## src/rtl/background_fetch.sv

```systemverilog
// Background tile renderer. Each pixel request reads the tile-map RAM and then the tile RAM.
// One palette index comes out per clock, in request order; the horizontal scroll changes only at frame_start.
module background_fetch #(
  parameter int MAP_COLS  = 64,
  parameter int MAP_ROWS  = 16,
  parameter int NUM_TILES = 24
) (
  input  logic                                   Clk,
  input  logic                                   Reset_n,
  input  logic                                   frame_start,
  input  logic                                   scroll_wr,
  input  logic [10:0]                            scroll_x_in,
  input  logic                                   pix_req,
  input  logic [9:0]                             DrawX,
  input  logic [9:0]                             DrawY,
  output logic [$clog2(MAP_COLS*MAP_ROWS)-1:0]   map_address,
  input  logic [4:0]                             map_data,
  output logic [18:0]                            bg_read_address,
  input  logic [4:0]                             bg_data,
  output logic                                   pix_valid,
  output logic [4:0]                             pix_index,
  output logic                                   pix_opaque,
  output logic [10:0]                            scroll_x_active
);
  localparam int WXW = $clog2(MAP_COLS) + 4;
  localparam int WYW = $clog2(MAP_ROWS) + 4;

  logic [10:0]    scroll_pend;
  logic [10:0]    sum_x;
  logic [WXW-1:0] wx;
  logic [WYW-1:0] wy;
  logic           tile_bad;

  logic           s1_valid, s2_valid, s3_valid, s4_valid;
  logic [3:0]     s1_fx, s1_fy, s2_fx, s2_fy;
  logic           s3_inv, s4_inv;

  // The sum is truncated to 11 bits first, and the map then wraps at its own width.
  assign sum_x    = {1'b0, DrawX} + scroll_x_active;
  assign wx       = WXW'({21'b0, sum_x} % (MAP_COLS * 16));
  assign wy       = WYW'({22'b0, DrawY} % (MAP_ROWS * 16));
  assign tile_bad = {27'b0, map_data} >= NUM_TILES;

  always_ff @(posedge Clk or negedge Reset_n) begin
    if (!Reset_n) begin
      scroll_pend     <= '0;
      scroll_x_active <= '0;
    end else begin
      if (scroll_wr)
        scroll_pend <= scroll_x_in;
      if (frame_start)
        scroll_x_active <= scroll_wr ? scroll_x_in : scroll_pend;
    end
  end

  always_ff @(posedge Clk or negedge Reset_n) begin
    if (!Reset_n) begin
      s1_valid    <= 1'b0;
      s1_fx       <= '0;
      s1_fy       <= '0;
      map_address <= '0;
    end else begin
      s1_valid <= pix_req;
      if (pix_req) begin
        map_address <= {wy[WYW-1:4], wx[WXW-1:4]};
        s1_fx       <= wx[3:0];
        s1_fy       <= wy[3:0];
      end
    end
  end

  // S2 only waits for the map RAM.
  always_ff @(posedge Clk or negedge Reset_n) begin
    if (!Reset_n) begin
      s2_valid <= 1'b0;
      s2_fx    <= '0;
      s2_fy    <= '0;
    end else begin
      s2_valid <= s1_valid;
      s2_fx    <= s1_fx;
      s2_fy    <= s1_fy;
    end
  end

  // An out-of-range tile reads address 0 so the tile RAM is never addressed past its end.
  always_ff @(posedge Clk or negedge Reset_n) begin
    if (!Reset_n) begin
      s3_valid        <= 1'b0;
      s3_inv          <= 1'b0;
      bg_read_address <= '0;
    end else begin
      s3_valid <= s2_valid;
      if (s2_valid) begin
        s3_inv          <= tile_bad;
        bg_read_address <= tile_bad ? '0 : 19'({map_data, s2_fy, s2_fx});
      end
    end
  end

  always_ff @(posedge Clk or negedge Reset_n) begin
    if (!Reset_n) begin
      s4_valid <= 1'b0;
      s4_inv   <= 1'b0;
    end else begin
      s4_valid <= s3_valid;
      s4_inv   <= s3_inv;
    end
  end

  always_ff @(posedge Clk or negedge Reset_n) begin
    if (!Reset_n) begin
      pix_valid  <= 1'b0;
      pix_index  <= '0;
      pix_opaque <= 1'b0;
    end else begin
      pix_valid <= s4_valid;
      if (s4_valid) begin
        pix_index  <= s4_inv ? '0 : bg_data;
        pix_opaque <= ~s4_inv;
      end
    end
  end

endmodule

```

## config.mk

```make
export PLATFORM = asap7
export DESIGN_NAME = background_fetch
export DESIGN_NICKNAME = d
export VERILOG_FILES = /design/src/rtl/background_fetch.sv
export SDC_FILE = /design/constraint.sdc
export NUM_CORES = 1
export LEC_CHECK = 0
export BUFFER_PORTS_ARGS = -buffer_cell BUFx4_ASAP7_75t_R
export CORE_MARGIN = 1.5
export CORE_UTILIZATION = 35
export CORNER = TC
export DETAILED_ROUTE_END_ITERATION = 6
export GPL_ROUTABILITY_DRIVEN = 0
export GPL_TIMING_DRIVEN = 0
export SLEW_MARGIN = 20
export SYNTH_ARGS = -nofsm -noshare
export SYNTH_HDL_FRONTEND = slang
export SYNTH_SLANG_ARGS = --single-unit
```

## constraint.sdc

```tcl
# times in ps, capacitances in fF
create_clock -name Clk -period 400 [get_ports Clk]
set_input_delay 40 -clock Clk [delete_from_list [all_inputs] [get_ports Clk]]
set_output_delay 40 -clock Clk [all_outputs]
set_load 1 [all_outputs]
```

# Word level (Yosys, flattened, before mapping)
# Index checks and enable logic that the tools add are counted.
dict set report word_totals {
  regBits 80
  out_inout_bits 47
  elab_cells 23
}
dict set report op_classes {
  addsub 1
  magnitude_cmp 1
  muxes 3
  bitwise 1
}
# op count
set op_table {}
lappend op_table {{$mux 13} 1}
lappend op_table {{$mux 11} 1}
lappend op_table {{$add 10x10->10} 1}
lappend op_table {{$ge 5x5->1 const B} 1}
lappend op_table {{$mux 5} 1}
lappend op_table {{$not 1->1} 1}

# Logic depth before layout (Yosys ltp)
dict set report logic_depth {
  depth_word 2
  depth_mapped 8
}

# Least setup slack after synthesis
# OpenSTA, ideal clock, no wires.
dict set report synth_timing {
  path_type {reg2reg}
  startpoint {reg scroll_x_active[0]}
  endpoint {reg map_address[2]}
  setup_ps 8.5
  arrival_time_ps 318.3
  required_ps 391.5
  setup_slack_ps 73.2
  path_stages_with_launch 9
  path_buffers 0
  cell_sequence {DFFASRHQNx1 INVx1 AND2x2 FAx1 MAJx2 MAJx2 OA211x2 OR5x1 OA211x2}
}
dict set report synth_via {
  elab_chain_len 1
}
# element line
set synth_rtl {}
lappend synth_rtl {{from (decl)} 23} ;# output logic [10:0] scroll_x_active
lappend synth_rtl {{from (signal assigned)} 52} ;# scroll_x_active <= scroll_wr ? scroll_x_in : scroll_pend;
lappend synth_rtl {{$add 10x10->10} 39} ;# assign sum_x = {1'b0, DrawX} + scroll_x_active;
lappend synth_rtl {{to (signal assigned)} 65} ;# map_address <= {wy[WYW-1:4], wx[WXW-1:4]};
lappend synth_rtl {{to (decl)} 16} ;# output logic [$clog2(MAP_COLS*MAP_ROWS)-1:0] map_address,
# Every way passes these cells.
# A chain may end at the register's enable or synchronous reset.

# Worst setup path in the final report
# Same ends and word-level chain as after synthesis.

==> run_results.csv <==
group,metric,value,unit
worst_hold_path,hold_path_class,"in -> async",
sta,finalCritPeriodShare,0.854,
clock_network,h-tree-depth,3,
routing,totalWireLength,938,µm
routing,drt_iter0_markers,109,
die,start_util,0.361,
routing,num_vias,3262,
layout,fin_util,0.485,
yosys,ys_ff_latch,74,
power_and_ir_drop,ir_worst_vdd,0.00235,V
clock_network,tritoncts,"done",
critical_path,r2r_cells,8,
global_routing,busiest_layer,"M2",
sta,final.min_clock_period,341,ps
die,fp.dieW,14.9,µm
sta,finClkSkew,3.91,ps
critical_path,timing.rr.end,"map_address[2]",
yosys,synth_cell_type_count,31,
layout,nFillCells,746,
global_routing,grt_overflow,0,
clock_network,cts_made_buffers,9,
clock_network,insertion_delay,64,ps
clock_network,clk_pin_slew_worst_paths,24,ps
power_and_ir_drop,leakagePower,0.0429,µW
critical_path,startpoint_type,"flop",
yosys,synthCells,323,
clock_network,cts-root-buf,"BUFx4",
run,drv_cap,0,
layout,area_growth,34.3,%
global_routing,grtUsagem4,0.0274,
global_routing,m3_usage,0.0965,
critical_path,reg2reg_from,"scroll_x_active[0]",
clock_network,clock_sinks,74,
die,fp.coreArea,138,µm²
yosys,netlist_area,49.7,µm²
sta,tightest_slew,190,ps
die,num_rows,43,
routing,route.detailed.wl_per_inst,1.57,µm
critical_path,crit_type,"reg -> reg",
clock_network,ctsLongestPathBuffers,2,
placed_design,place_inst,569,
sta,finalHoldViolations,0,
sta,rsz0062_at_grt,"false",
sta,relSlewSlack,0.406,
global_routing,grt_pass1_vias,3188,
yosys,ys.warnings.count,1,
sta,finalSetupViolations,0,
critical_path,r2r_slack,59,ps
global_routing,grt_max_degree,75,
routing,drc,0,
critical_path,setup.worst_path.end_class,"flop",
placed_design,port_buffers,82,
yosys,ys_seq_area_frac,0.564,
layout,final_cell_count_no_fill,599,
layout,drive_gt1_frac,0.372,
critical_path,arrival,399,ps
placed_design,placed_area,64.0,µm²
die,dieArea,223,µm²
global_routing,track_usage,0.0535,
global_routing,grtUsagem2,0.115,
routing,firstDrtPassIters,4,
sta,hold_slack,0.681,ps
die,num_io_pins,93,
layout,final_area,66.8,µm²
sta,final-max-slew-violation-count,0,
layout,final_nets,555,
yosys,syn_area_per_cell,0.154,µm²
routing,antenna_left,0,
sta,setup_tns,0,ps
routing,viasPerCell,5.45,
clock_network,post_cts_resized,0,
critical_path,crit_fanout,5,
status,outcome,"finished, final reports clean",
placed_design,dpl.hpwl,731,µm
global_routing,grt_pass1_wl,1.55,mm
power_and_ir_drop,power_density,7840,mW/mm²
sta,max_freq,2.93,GHz
critical_path,worstPathRequired,458,ps
layout,n_antenna_cell,0,
die,die_y,14.9,µm
==> stage by stage <==
step	total power (µW)	worst slack, ps
floorplan	324	73.2
global placement	378	65.3
detailed placement	379	62.6
CTS	528	57.5
global route	547	50.2
finish	524	58.5
==> worst max path at each step <==
stage	start	endpoint	cells after the start
final	scroll_x_active[0]	map_address[2]	8
after global placement	scroll_x_active[0]	map_address[2]	8
after detailed placement	scroll_x_active[0]	map_address[2]	8
after CTS	scroll_x_active[0]	map_address[2]	8
after global routing	scroll_x_active[0]	map_address[2]	8
after floorplan	scroll_x_active[0]	map_address[2]	8
==> area by class of cell <==
class	instances	area, µm²	share of cell area
Sequential cell	74	28.1	0.420
Multi-Input combinational cell	166	17.5	0.262
Timing Repair Buffer	96	9.39	0.140
Tie cell	80	3.50	0.0524
Inverter	65	2.90	0.0434
Tap cell	86	2.51	0.0375
Clock buffer	12	1.37	0.0205
Buffer	16	1.17	0.0175
Clock inverter	4	0.408	0.00611
==> critical path, cell delays in order (launching register included) <==
cell	delay, ps
DFFASRHQNx1	74
INVx1	21
AND2x2	26
FAx1	24
MAJx2	36
MAJx2	34
OA211x2	37
OR5x1	46
OA211x2	36
==> metal layers <==
metal | vias up | part of all wire | wire (µm)
M1 | 1303 | - | -
M2 | 1742 | 0.40 | 375
M3 | 166 | 0.45 | 420
M4 | 51 | 0.10 | 95
M5 | 0 | 0.049 | 46
M6 | 0 | 0 | 0
M7 | - | 0 | 0
==> cell usage in the layout (no fill, tap or decap), types with 2 or more instances in the layout <==
| cell | instances |
|---|---|
| AND2x2 | 15 |
| AND3x1 | 8 |
| AO21x1 | 32 |
| AO22x1 | 5 |
| AOI21x1 | 2 |
| BUFx2 | 31 |
| BUFx4 | 91 |
| DFFASRHQNx1 | 74 |
| INVx1 | 61 |
| INVx2 | 4 |
| INVx6 | 2 |
| MAJx2 | 6 |
| NAND2x1 | 24 |
| NOR2x1 | 15 |
| OA211x2 | 7 |
| OA21x2 | 15 |
| OAI21x1 | 3 |
| OAI22x1 | 9 |
| OR2x2 | 3 |
| TIEHIx1 | 74 |
| TIELOx1 | 6 |
| XNOR2x2 | 10 |
| XOR2x2 | 2 |
==> flip-flops by register name, summed over array words and instances, names as in the netlist, 4 cells and up <==
signal and count:
s2_fx 4, s1_fy 4, pix_index 5, bg_read_address 13, scroll_x_active 11, s2_fy 4
s1_fx 4, scroll_pend 11, map_address 10
==> what timing repair did <==
action / CTS / global route
hold buffers: 3 / 11
hold endpoints to repair: 3 / 11
setup buffers: 0 / 0
endpoints found under the setup margin: 0 / 0
==> kinds of logic after synthesis <==
group                    after synthesis  share of synthesized area
buffers and inverters                 81                     0.0818
AO/OA/AOI/OAI                         77                      0.168
flip-flops                            74                      0.564
AND/OR/NAND/NOR                       70                      0.126
XOR/XNOR                              12                     0.0387
adder cells (fa/ha/maj)                7                     0.0199
other                                  2                    0.00176
==> synth_stat cells (all sizes together) <==
| library cell | number | area share |
|---|---|---|
| TIEHI | 1 | 0.00088 |
| AO22 | 5 | 0.013 |
| AND3 | 8 | 0.014 |
| AOI221 | 1 | 0.0041 |
| INV | 65 | 0.058 |
| BUF | 16 | 0.023 |
| OAI21 | 3 | 0.0070 |
| XOR2 | 2 | 0.0064 |
| AOI211 | 1 | 0.0035 |
| OR4 | 1 | 0.0021 |
| OR2 | 3 | 0.0053 |
| OAI22 | 9 | 0.026 |
| OA211 | 7 | 0.016 |
| AND2 | 15 | 0.026 |
| OA21 | 15 | 0.031 |
| AOI21 | 2 | 0.0047 |
| NOR3 | 1 | 0.0032 |
| OR5 | 1 | 0.0023 |
| OR3 | 1 | 0.0018 |
| OA22 | 1 | 0.0029 |
| TIELO | 1 | 0.00088 |
| MAJ | 6 | 0.016 |
| AND4 | 1 | 0.0021 |
| AOI22 | 1 | 0.0029 |
| FA | 1 | 0.0041 |
| NOR2 | 15 | 0.026 |
| DFFASRHQN | 74 | 0.56 |
| XNOR2 | 10 | 0.032 |
| AO21 | 32 | 0.056 |
| NAND2 | 24 | 0.042 |
==> power by group <==
group	internal, µW	leakage (µW)	switching [µW]
Combinational	82.2	0.0277	63.6
Sequential	211	0.0130	17.6
Clock	67.7	0.00220	81.7
Total	361	0.0429	163
(Power assumes the default switching activity.)
